File: src/rtl/datagram_uart_tx.sv
// Serialises datagram snapshots onto TxD as sync, payload bytes, XOR checksum.
// Each byte is 8N1 LSB-first; an idle gap follows every frame.
module datagram_uart_tx #(
    parameter int          MSG_W        = 256,
    parameter int          CLKS_PER_BIT = 4,
    parameter int          GAP_BITS     = 2,
    parameter logic [7:0]  SYNC_BYTE    = 8'hA5
) (
    input  logic             clk_main,
    input  logic             rst,
    input  logic             en,
    input  logic [MSG_W-1:0] datagram,
    output logic             TxD,
    output logic             busy,
    output logic             frame_sent,
    output logic [7:0]       frame_count
);

    localparam int N        = MSG_W / 8;
    localparam int CW       = $clog2(CLKS_PER_BIT);
    localparam int BW       = $clog2(N + 2);
    localparam int GAP_CLKS = GAP_BITS * CLKS_PER_BIT;
    localparam int GW       = (GAP_CLKS > 1) ? $clog2(GAP_CLKS) : 1;

    localparam logic [CW-1:0] BIT_LAST = CW'(CLKS_PER_BIT - 1);
    localparam logic [CW-1:0] SENT_AT  = CW'(CLKS_PER_BIT - 2);
    localparam logic [BW-1:0] CSUM_IDX = BW'(N + 1);
    localparam logic [BW-1:0] PAY_END  = BW'(N);
    localparam logic [GW-1:0] GAP_LAST = GW'(GAP_CLKS - 1);

    typedef enum logic [1:0] {
        IDLE,
        SEND,
        GAP
    } state_t;

    state_t           state;
    logic [MSG_W-1:0] shadow;
    logic [8:0]       shreg;
    logic [7:0]       csum;
    logic [CW-1:0]    clk_cnt;
    logic [3:0]       bit_idx;
    logic [BW-1:0]    byte_idx;
    logic [GW-1:0]    gap_cnt;

    always_ff @(posedge clk_main or posedge rst) begin
        if (rst) begin
            state       <= IDLE;
            shadow      <= '0;
            shreg       <= '1;
            csum        <= '0;
            clk_cnt     <= '0;
            bit_idx     <= '0;
            byte_idx    <= '0;
            gap_cnt     <= '0;
            TxD         <= 1'b1;
            busy        <= 1'b0;
            frame_sent  <= 1'b0;
            frame_count <= '0;
        end else begin
            frame_sent <= 1'b0;
            case (state)
                IDLE: begin
                    TxD  <= 1'b1;
                    busy <= 1'b0;
                    if (en) begin
                        // start bit goes out on the capture edge
                        shadow   <= datagram;
                        csum     <= '0;
                        byte_idx <= '0;
                        bit_idx  <= '0;
                        clk_cnt  <= '0;
                        shreg    <= {1'b1, SYNC_BYTE};
                        TxD      <= 1'b0;
                        busy     <= 1'b1;
                        state    <= SEND;
                    end
                end
                SEND: begin
                    if (clk_cnt != BIT_LAST) begin
                        clk_cnt <= clk_cnt + CW'(1);
                        if (byte_idx == CSUM_IDX && bit_idx == 4'd9
                            && clk_cnt == SENT_AT) begin
                            frame_sent  <= 1'b1;
                            frame_count <= frame_count + 8'd1;
                        end
                    end else begin
                        clk_cnt <= '0;
                        if (bit_idx != 4'd9) begin
                            bit_idx <= bit_idx + 4'd1;
                            TxD     <= shreg[0];
                            shreg   <= {1'b1, shreg[8:1]};
                        end else if (byte_idx == CSUM_IDX) begin
                            bit_idx <= '0;
                            TxD     <= 1'b1;
                            gap_cnt <= '0;
                            if (GAP_CLKS == 0) begin
                                busy  <= 1'b0;
                                state <= IDLE;
                            end else begin
                                state <= GAP;
                            end
                        end else begin
                            bit_idx  <= '0;
                            byte_idx <= byte_idx + BW'(1);
                            TxD      <= 1'b0;
                            if (byte_idx < PAY_END) begin
                                // checksum folds in each byte as it is loaded
                                shreg  <= {1'b1, shadow[7:0]};
                                csum   <= csum ^ shadow[7:0];
                                shadow <= shadow >> 8;
                            end else begin
                                shreg <= {1'b1, csum};
                            end
                        end
                    end
                end
                GAP: begin
                    TxD <= 1'b1;
                    if (gap_cnt == GAP_LAST) begin
                        busy  <= 1'b0;
                        state <= IDLE;
                    end else begin
                        gap_cnt <= gap_cnt + GW'(1);
                    end
                end
                default: begin
                    TxD   <= 1'b1;
                    busy  <= 1'b0;
                    state <= IDLE;
                end
            endcase
        end
    end

endmodule

File: config.mk
export PLATFORM = asap7
export DESIGN_NAME = datagram_uart_tx
export DESIGN_NICKNAME = d
export VERILOG_FILES = /design/src/rtl/datagram_uart_tx.sv
export SDC_FILE = /design/constraint.sdc
export NUM_CORES = 1
export LEC_CHECK = 0
export ABC_AREA = 1
export BUFFER_PORTS_ARGS = -buffer_cell BUFx2_ASAP7_75t_R
export CAP_MARGIN = 30
export CELL_PAD_IN_SITES_DETAIL_PLACEMENT = 1
export CELL_PAD_IN_SITES_GLOBAL_PLACEMENT = 2
export CORE_UTILIZATION = 40
export CORNER = TC
export CTS_CLUSTER_SIZE = 16
export DETAILED_ROUTE_END_ITERATION = 10
export PLACE_DENSITY_LB_ADDON = 0.15
export SLEW_MARGIN = 30
export SYNTH_ARGS = -nofsm -noshare
export SYNTH_HDL_FRONTEND = slang
export SYNTH_SLANG_ARGS = --single-unit
File: constraint.sdc
# times in ps, capacitances in fF
create_clock -name clk_main -period 1360 [get_ports clk_main]
set_clock_uncertainty 15 [all_clocks]
set_input_delay 136 -clock clk_main [delete_from_list [all_inputs] [get_ports clk_main]]
set_output_delay 136 -clock clk_main [all_outputs]
set_load 2 [all_outputs]
==> results of run 1 <==
-- layer usage --
layer / track usage (%) / wire length [um] / up-vias
M7: 0 / 0 / -
M6: 0 / 0 / 0
M5: 2.43 / 294 / 0
M4: 1.88 / 395 / 190
M3: 18.9 / 3340 / 764
M2: 23.0 / 2860 / 11643
M1: - / - / 7751
-- stage by stage --
| step | cell area (um^2) | hold slack, ps | power [mW] | std cells |
|---|---|---|---|---|
| after floorplan | 312 | 41.0 | 1.01 | 2533 |
| after detailed placement | 332 | 43.1 | 1.09 | 2914 |
| after global placement | 328 | 43.1 | 1.07 | 2903 |
| after CTS | 339 | 43.7 | 1.30 | 2939 |
| after global routing | 348 | 45.2 | 1.37 | 2961 |
| final | 348 | 43.9 | 1.31 | 2961 |
-- registers in the layout (all words and copies together), names as in the netlist, 3 cells and up --
name / cells
bit_idx: 4
byte_idx: 6
csum: 8
frame_count: 8
gap_cnt: 3
shadow: 256
shreg: 8
-- power groups by stage --
stage                     logic, mW  registers [mW]  clock network [mW]
final                         0.677           0.429               0.208
after global routing          0.713           0.436               0.220
after CTS                     0.654           0.430               0.212
after detailed placement      0.651           0.434                   0
after global placement        0.633           0.433                   0
after floorplan               0.587           0.426                   0
-- final cells by class --
class | instances | area, um^2 | area share [%]
Tap cell | 251 | 7.32 | 2.10
Timing Repair Buffer | 323 | 35.1 | 10.1
Sequential cell | 300 | 114 | 32.7
Inverter | 289 | 12.8 | 3.67
Clock buffer | 25 | 7.22 | 2.07
Tie cell | 300 | 13.1 | 3.77
Multi-Input combinational cell | 1473 | 159 | 45.6
-- synthesized netlist by cell type, drive strengths merged, types with 3 or more instances --
cell type	number	area share [%]
AND2	11	0.32
AO21	258	7.6
AOI21	10	0.39
BUF	171	4.4
DFFASRHQN	300	38
INV	289	4.2
NAND2	309	9.1
NAND3	260	14
NOR2	290	8.5
NOR3	4	0.21
OA21	15	0.51
OA22	3	0.15
OAI21	290	11
OAI22	4	0.20
XOR2	12	0.64
-- worst max path at each step --
| stage | from | to |
|---|---|---|
| after floorplan | rst | TxD |
| after global placement | state[0] | shadow[123] |
| after detailed placement | state[0] | shadow[118] |
| after CTS | state[0] | shadow[117] |
| after global routing | state[0] | shadow[254] |
| final | state[0] | shadow[254] |
-- critical path, cell delays in order (launching register included) --
cell and delay [ps]:
DFFASRHQNx1 76, INVx2 23, NAND2x2 81, INVx3 62, NAND2x1 37, AOI21x1 25
NAND2x2 85, BUFx10 61, BUFx24 34, NOR2x1 94, OAI21x1 26
-- logic make-up (layout without fill, tap and decap cells) --
group	after synthesis	after routing	share of synthesized area, %
xor gates and xnor gates	13	13	0.698
AOI/OAI and AO/OA	583	583	20.3
buffers and inverters	460	637	8.69
DFF	300	300	38.1
and+or+nand+nor	877	877	32.2
other	1	300	0.0146
==> key figures, run 1 <==
Setup path
  – Worst R2R End: shadow[254]
  – WP data required: about 1400 ps
  – R2r startpoint: state[0]
  – Crit end category: flop
  – Worst EP arrival: between 800 and 900 ps
  – Crit path kind: reg2reg
  – Critical Path Start Type: flop
  – FF-to-FF setup slack: ~610 ps
  – CP max FO: 67
  – R2r worst-path depth: 10

Timing
  – Setup Viol. Count Final: 0
  – Setup TNS: 0 ps
  – Final WS setup: 611 ps
  – RSZ-0062 raised after global routing: false
  – Worst-margin pin slew: approximately 290 ps
  – Minimum clock period: 749 ps
  – FMAX: approximately 1.3 GHz
  – Max_slew headroom: a little under a tenth
  – Tcrit/Tclk final: between 50 and 60%
  – Max-slew violations: 0
  – Hold Fails Final Rpt: 0

Synthesis
  – Syn Area/Cell: 0.134 um^2
  – Seq cells post-synth: 300
  – Sequential area share after synthesis: about two fifths
  – FFs w/ async S/R, synth: 100%
  – YS warnings: 1
  – Main synth FF type: DFFASRHQNx1
  – Unique masters post-synth: 29
  – Synthesized area: 299 um^2
  – Post-synthesis cell count: approximately 2,200

Floorplan
  – Die width: just under 30 um
  – Die Ht: slightly below 30 um
  – Die area: roughly 860 um^2
  – Core area: 736 um^2
  – Num rows: 100
  – Initial Utilization: 40.6%
  – I/O Pins: 270

Clock tree
  – Post_cts resized: 0
  – Clock transition at the registers of the reported paths: about 14 ps
  – Post-cts hold buffer count: 0
  – CTS Buffer Depth: 3
  – Worst-Skew Late Latency: 94 ps
  – CTS tree: built
  – TritonCTS buffer count: 22
  – Setup bufs post-CTS: 0
  – Clock root buffer: BUFx8
  – Clock sink count: 300
  – CTS H-tree lvls: 1

Power and ir drop
  – Switching Fraction: 43.2%
  – Clk pwr share: between 10% and 20%
  – Power per cell area: approximately 3800 nW/um^2
  – P_sw: 0.568 mW
  – Flop pwr share: 32.7%
  – P_leak: 251 nW
  – Comb power frac: between 50% and 60%
  – Int Pwr: roughly 0.75 mW
  – Peak VDD IR: 1.66 mV

Detailed routing
  – Drt drc: 0
  – Routed wire length: roughly 7000 um
  – Via count: between 20,000 and 25,000
  – Vias/cell: 6.87
  – Initial DRC count: roughly 480
  – 1st-pass router iterations: 3
  – Wirelength per Cell: 2.32 um
  – Post-DRT Antenna Nets: 0

Layout
  – Final core utilization: ~47%
  – Final nets: about 3,000
  – Fraction of layout cells with a size suffix above 1: ~15%
  – Layout fillers: around 4,900
  – ANT cells: 0
  – Layout area overhead: 16.6%
  – Most common cell after layout, fill and taps aside: NAND2x1
  – Most frequent cells in the layout: NAND2x1, DFFASRHQNx1, TIEHIx1

Worst hold path
  – Worst min path class: reg2reg
  – Hold path startpoint: shreg[7]
  – Worst Hold End: shreg[7]
  – Worst hold stages: 1

GRT
  – Total GRT Usage: under 10%
  – First-pass GRT wire length: 10,700 um
  – Vias in the first global route: ~20,000
  – Pin count of the biggest net entering global routing: 131
  – Gr ovfl total: 0

Placement
  – IO buf count: ~270
  – DP Worst Slack: 675 ps
  – HPWL after detailed placement: between 4000 and 5000 um
  – Placer Congestion: 0.532

Job
  – Max Cap Viol: 0

Outcome
  – Status: finished clean
(Power assumes the default switching activity.)
==> run 2, diff against run 1 <==
ABC_AREA = 0   (was 1)
clock period = 739 ps   (was 1360 ps; I/O delays follow)
==> run 2 against run 1 <==
Global-route usage is 0.37 points higher; fmax is 44% higher; via count is 14% lower; combinational power is 16% higher; critical endpoint is now shadow[68].
==> key figures, run 2 <==
Outcome
  – Status: finished clean

Clock tree
  – Clock transition at the registers of the reported paths: 18 ps (+4 ps)
  – Setup bufs post-CTS: 0 (unchanged)
  – CTS H-tree lvls: 1 (unchanged)
  – Clock sink count: 300 (unchanged)
  – CTS tree: built
  – Clock root buffer: BUFx8
  – TritonCTS buffer count: 22 (unchanged)
  – CTS Buffer Depth: 3 (unchanged)
  – Worst-Skew Late Latency: 93 ps (about the same)

GRT
  – Vias in the first global route: 16,500 (-16%)
  – First-pass GRT wire length: 9300 um (-13%)
  – Gr ovfl total: 0 (unchanged)
  – Pin count of the biggest net entering global routing: 179 (+37%)
  – Total GRT Usage: 9.82% (+0.37 points)

Timing
  – Max-slew violations: 0 (unchanged)
  – Setup TNS: 0 ps (unchanged)
  – Worst-margin pin slew: 229 ps (-60.5 ps)
  – Max_slew headroom: 28.4% (+19 points)
  – RSZ-0062 raised after global routing: false
  – Hold Fails Final Rpt: 0 (unchanged)
  – FMAX: 1.93 GHz (+44%)
  – Setup Viol. Count Final: 0 (unchanged)
  – Tcrit/Tclk final: 70.2% (+15 points)
  – Final WS setup: 220 ps (-391 ps)
  – Minimum clock period: 519 ps (-230 ps)

Synthesis
  – Most instantiated cells after synthesis: DFFASRHQNx1, OR3x1, OA21x2, OAI21x1, NAND2x1
  – Simple-Gate Fraction of Synth Area: 21.2% (-11 points)
  – Yosys top cell area share: 45.7% (+7.6 points)
  – Synth area leaders: DFFASRHQNx1, OAI21x1, OA21x2, OR3x1, NAND2x1
  – Xor/xnor share of the synthesized area: 0.516% (-0.18 points)
  – Synthesized area: 249 um^2 (-17%)
  – Seq cells post-synth: 300 (unchanged)
  – FFs w/ async S/R, synth: 100% (unchanged)
  – Largest family of logic cells by synthesized area: compound AO/OA/AOI/OAI gates
  – Sequential area share after synthesis: 45.7% (+7.6 points)
  – YS warnings: 1 (unchanged)
  – Adder-cell share of the synthesized area: 0% (unchanged)
  – Most common cell in the netlist: DFFASRHQNx1
  – Unique masters post-synth: 32 (+10%)
  – Post-synthesis cell count: 1,665 (-25%)
  – Area leader, netlist: DFFASRHQNx1
  – Main synth FF type: DFFASRHQNx1
  – Syn Area/Cell: 0.149 um^2 (+12%)
  – Area fraction in compound gates after synthesis: 25.3% (+5.0 points)

Layout
  – Reg with most FFs: shadow
  – Finished Layout Cells: 2,337 (-21%)
  – Final nets: 2,411 (-19%)
  – Max reg flops: 256 (unchanged)
  – ANT cells: 0 (unchanged)
  – Sequential cell area: 114 um^2 (unchanged)
  – Final core utilization: 46.0% (-1.3 points)
  – Fraction of layout cells with a size suffix above 1: 29.7% (+15 points)
  – Multi-input gate area: 117 um^2 (-26%)
  – Layout fillers: 3,910 (-19%)
  – Most frequent cells in the layout: DFFASRHQNx1, TIEHIx1, BUFx2
  – Layout area overhead: 14.3%

Setup path
  – Critical Path Start Type: flop
  – CP cell instances: NAND3x1 > AO221x1 > BUFx3 > AND2x4 > BUFx10 > OAI21x1
  – Crit path kind: reg2reg
  – Worst EP arrival: 584 ps (-218 ps)
  – FF-to-FF setup slack: 220 ps (-391 ps)
  – Crit end category: flop
  – Worst path slowest cell: NAND3x1
  – CP max FO: 56 (-16%)
  – Delay of the slowest cell on the worst path: 96 ps (+2 ps)
  – WP data required: 804 ps (-609 ps)

Placement
  – HPWL after detailed placement: 4040 um (-11%)
  – DP Worst Slack: 237 ps (-438 ps)
  – Number of instances in the placed design: 2,285 (-22%)
  – IO buf count: 269 (unchanged)
  – Placer Congestion: 0.557 (+4.7%)

Power and ir drop
  – Overall Power: 2.10 mW (+60%)
  – P_leak: 201 nW (-20%)
  – Clk pwr share: 18.0% (+2.2 points)
  – Comb power frac: 37.6% (-14 points)
  – Flop pwr share: 44.4% (+12 points)
  – P_sw: 0.669 mW (+18%)
  – Power per cell area: 7370 nW/um^2 (+95%)
  – Int Pwr: 1.43 mW (+91%)
  – Switching Fraction: 31.9% (-11 points)
  – Peak VDD IR: 2.23 mV (+35%)

Detailed routing
  – 1st-pass router iterations: 6 (+3)
  – Wirelength per Cell: 2.59 um (+12%)
  – Vias/cell: 7.47 (+8.6%)
  – Via count: 17,446 (-14%)
  – Drt drc: 0 (unchanged)
  – Post-DRT Antenna Nets: 0 (unchanged)
  – Routed wire length: 6060 um (-12%)
  – Initial DRC count: 474 (-0.63%)

Worst hold path
  – Worst min path class: in2reg

Floorplan
  – Core area: 618 um^2 (-16%)
  – Num rows: 92 (-8.0%)
  – Die area: 726 um^2 (-16%)
  – Die width: 26.9 um (-8.1%)
  – Initial Utilization: 40.2% (-0.33 points)
  – Die Ht: 26.9 um (-8.1%)
  – I/O Pins: 270 (unchanged)

Job
  – Max Cap Viol: 0 (unchanged)
==> run 2: power by group through the flow <==
stage | clock, mW | sequential (mW) | combinational [mW]
after CTS | 0.383 | 0.932 | 0.790
after global routing | 0.398 | 0.945 | 0.828
after floorplan | 0 | 0.908 | 0.713
after global placement | 0 | 0.940 | 0.772
final | 0.377 | 0.931 | 0.788
after detailed placement | 0 | 0.939 | 0.786
==> run 2: area by class of cell <==
class	instances	share of cell area [%]
clock buffer	25	2.54
inverter	35	0.584
multi-input combinational	1177	41.1
sequential	300	40.0
tap	184	1.89
tie	300	4.61
timing repair buffer	316	9.27
==> run 2: per-stage QoR <==
stage / area, um^2 / hold WS, ps
after detailed placement: 274 / 47.7
final: 284 / 3.06
after global routing: 284 / 0.0194
after CTS: 283 / 0.138
after floorplan: 262 / 43.5
after global placement: 273 / 45.2
==> run 2: final timing paths <==
| kind | to | startpoint | depth (start not counted) |
|---|---|---|---|
| max in group asynchronous | TxD | rst | 6 |
| min in group asynchronous | shadow[176] | rst | 4 |
| worst min-delay path | shadow[189] | datagram[189] | 4 |
| worst min register to register | shreg[7] | shreg[7] | 1 |
| worst max register to register | shadow[68] | state[0] | 6 |
| worst max-delay path | shadow[68] | state[0] | 6 |
==> run 2: cell families after synthesis <==
kind of cell              Yosys count
AOI/OAI and AO/OA                 571
other                               1
DFF                               300
buffers and inverters             187
and+or+nand+nor                   598
xor gates and xnor gates            8
==> run 2: worst max-delay path: cells and delay by family, from the launching register on <==
family | cells | cell delay [ps]
buffers and inverters | 2 | 103
flip-flops | 1 | 92
AND/OR/NAND/NOR | 2 | 165
AO/OA/AOI/OAI | 2 | 64
==> run 2: routing by layer <==
metal | vias to the layer above | wire [um] | share of wire [%] | global-route usage, %
M1 | 6407 | - | - | -
M2 | 10086 | 2450 | 40 | 24.1
M4 | 172 | 450 | 7.4 | 2.41
M6 | 0 | 0 | 0 | 0
M3 | 781 | 2970 | 49 | 19.6
M7 | - | 0 | 0 | 0
M5 | 0 | 185 | 3.1 | 1.99
==> run 2: what timing repair did <==
action                                 in CTS  in global routing
hold buffers                               19                  4
gates resized for setup                     0                  0
setup endpoints to repair                   0                  0
endpoints found under the hold margin      41                  4
==> run 3, diff against run 2 <==
clock period = 510 ps   (was 739 ps; I/O delays follow)
==> run 3 against run 2 <==
Wire length grew 10%; die area did not move; design area is 12% higher; global-route usage is 1.0 points higher; utilization rose by 5.5 points.
==> key figures, run 3 (synthesized netlist as in run 2, its figures left out) <==
Timing
  – Max_slew headroom: 36.2% (+7.8 points)
  – Tcrit/Tclk final: 86.0% (+16 points)
  – Worst-margin pin slew: 204 ps (-24.9 ps)
  – Max-slew violations: 0 (unchanged)
  – Hold Fails Final Rpt: 0 (unchanged)
  – Minimum clock period: 438 ps (-80.6 ps)
  – FMAX: 2.28 GHz (+18%)
  – RSZ-0062 raised after global routing: false
  – Setup Viol. Count Final: 0 (unchanged)
  – Setup TNS: 0 ps (unchanged)

Setup path
  – CP max FO: 57 (+1.8%)
  – Critical Path Start Type: flop
  – Worst EP arrival: 491 ps (-93 ps)
  – WP data required: 562 ps (-241 ps)
  – Crit path kind: reg2reg
  – Crit end category: flop

Placement
  – Placer Congestion: 0.553 (-0.75%)
  – IO buf count: 269 (unchanged)
  – HPWL after detailed placement: 4150 um (+2.9%)

Floorplan
  – Die Ht: 26.9 um (unchanged)
  – Core area: 618 um^2 (unchanged)
  – I/O Pins: 270 (unchanged)
  – Die area: 726 um^2 (unchanged)
  – Num rows: 92 (unchanged)
  – Die width: 26.9 um (unchanged)
  – Initial Utilization: 40.2% (unchanged)

Detailed routing
  – DR WL M4: 462 um (+2.7%)
  – Drt drc: 0 (unchanged)
  – Routed length on M2: 2590 um (+5.8%)
  – 1st-pass router iterations: 4 (-2)
  – Initial DRC count: 493 (+4.0%)
  – Via count: 19,638 (+13%)
  – Post-DRT Antenna Nets: 0 (unchanged)
  – Vias/cell: 7.02 (-5.9%)
  – DR WL M3: 3390 um (+14%)
  – Wirelength per Cell: 2.39 um (-7.8%)
  – Routed wire length: 6680 um (+10%)

Layout
  – Fraction of layout cells with a size suffix above 1: 42.1% (+12 points)
  – ANT cells: 0 (unchanged)
  – Final core utilization: 51.5% (+5.5 points)
  – Final nets: 2,871 (+19%)
  – Most frequent cells in the layout: BUFx2, DFFASRHQNx1, TIEHIx1
  – Max reg flops: 256 (unchanged)
  – Most common cell after layout, fill and taps aside: BUFx2
  – Reg with most FFs: shadow
  – Layout area overhead: 28.0%
  – Layout fillers: 4,344 (+11%)

GRT
  – GR Util M3: 22.6% (+3.0 points)
  – Pin count of the biggest net entering global routing: 157 (-12%)
  – Gr ovfl total: 0 (unchanged)
  – GR Util M2: 25.7% (+1.6 points)
  – Vias in the first global route: 19,018 (+15%)
  – GRT Max-Usage Layer: M2
  – Total GRT Usage: 10.8% (+1.0 points)
  – GRT M4 Usage: 1.92% (-0.49 points)
  – First-pass GRT wire length: 10,300 um (+11%)

Power and ir drop
  – Power per cell area: 9740 nW/um^2 (+32%)
  – P_leak: 235 nW (+17%)
  – Peak VDD IR: 2.84 mV (+27%)

Job
  – Max Cap Viol: 0 (unchanged)

Clock tree
  – CTS H-tree lvls: 1 (unchanged)
  – Clock sink count: 300 (unchanged)
  – CTS Buffer Depth: 3 (unchanged)
  – Setup bufs post-CTS: 0 (unchanged)
  – CTS tree: built
  – TritonCTS buffer count: 22 (unchanged)
  – Clock transition at the registers of the reported paths: 15 ps (-3 ps)
  – Worst-Skew Late Latency: 94 ps (about the same)
  – Clock root buffer: BUFx8

Worst hold path
  – Worst min path class: in2reg

Outcome
  – Status: finished clean
==> run 3: changes by cell type in the layout (fill, tap and decap cells not counted), sizes merged <==
cell  before  now
BUF      341  799
INV       35   36
==> run 3: final cells by class <==
class | count | area, um^2 | area share (%)
multi-input combinational | 1177 | 117 | 36.7
sequential | 300 | 114 | 35.7
timing repair buffer | 776 | 60.5 | 19.0
tie | 300 | 13.1 | 4.12
clock buffer | 23 | 6.94 | 2.18
tap | 184 | 5.37 | 1.69
inverter | 35 | 1.66 | 0.522
clock inverter | 1 | 0.0729 | 0.0229
==> run 3: worst max-delay path: stages, from the launching register on <==
cell	delay [ps]
DFFASRHQNx1	92
INVx2	28
NAND2x1	42
BUFx6f	45
BUFx3	87
NAND2x1	22
OA21x2	26
OAI21x1	12
==> run 3: power breakdown <==
part,total [mW],internal [mW],switching [mW]
sequential,1.35,1.13,0.221
combinational,1.21,0.689,0.523
clock,0.538,0.288,0.249
total,3.10,2.11,0.993
==> run 3: through the flow <==
| step | cells | total power, mW | setup slack (ps) | cell area (um^2) | hold slack (ps) |
|---|---|---|---|---|---|
| after CTS | 2777 | 3.11 | 91.3 | 316 | 0.0737 |
| after global placement | 2296 | 2.49 | 107 | 275 | 46.3 |
| after detailed placement | 2298 | 2.50 | 96.0 | 276 | 47.0 |
| final | 2796 | 3.10 | 71.6 | 318 | 3.71 |
| after floorplan | 1964 | 2.35 | 56.8 | 262 | 43.5 |
| after global routing | 2796 | 3.21 | 48.0 | 318 | -0.302 |
==> run 3: metal layers <==
metal	vias to the layer above	part of all wire [%]
M5	2	3.5
M3	945	51
M7	-	0
M1	7326	-
M6	0	0
M4	192	6.9
M2	11173	39
==> run 3: final timing paths <==
kind                               start     endpoint  slack (ps)  cells past startpoint
hold / removal             datagram[169]  shadow[169]           4                      5
hold reg to reg                 shreg[7]     shreg[7]          47                      1
min in group asynchronous            rst   shadow[51]          10                      5
max in group asynchronous            rst  shadow[184]         304                      7
setup reg to reg                state[0]  shadow[219]          72                      7
setup / recovery                state[0]  shadow[219]          72                      7
==> run 3: what timing repair did <==
item                      4_1_cts  5_1_grt
hold endpoints to repair      354       54
hold buffers                  455       16
gates resized for setup         0        0
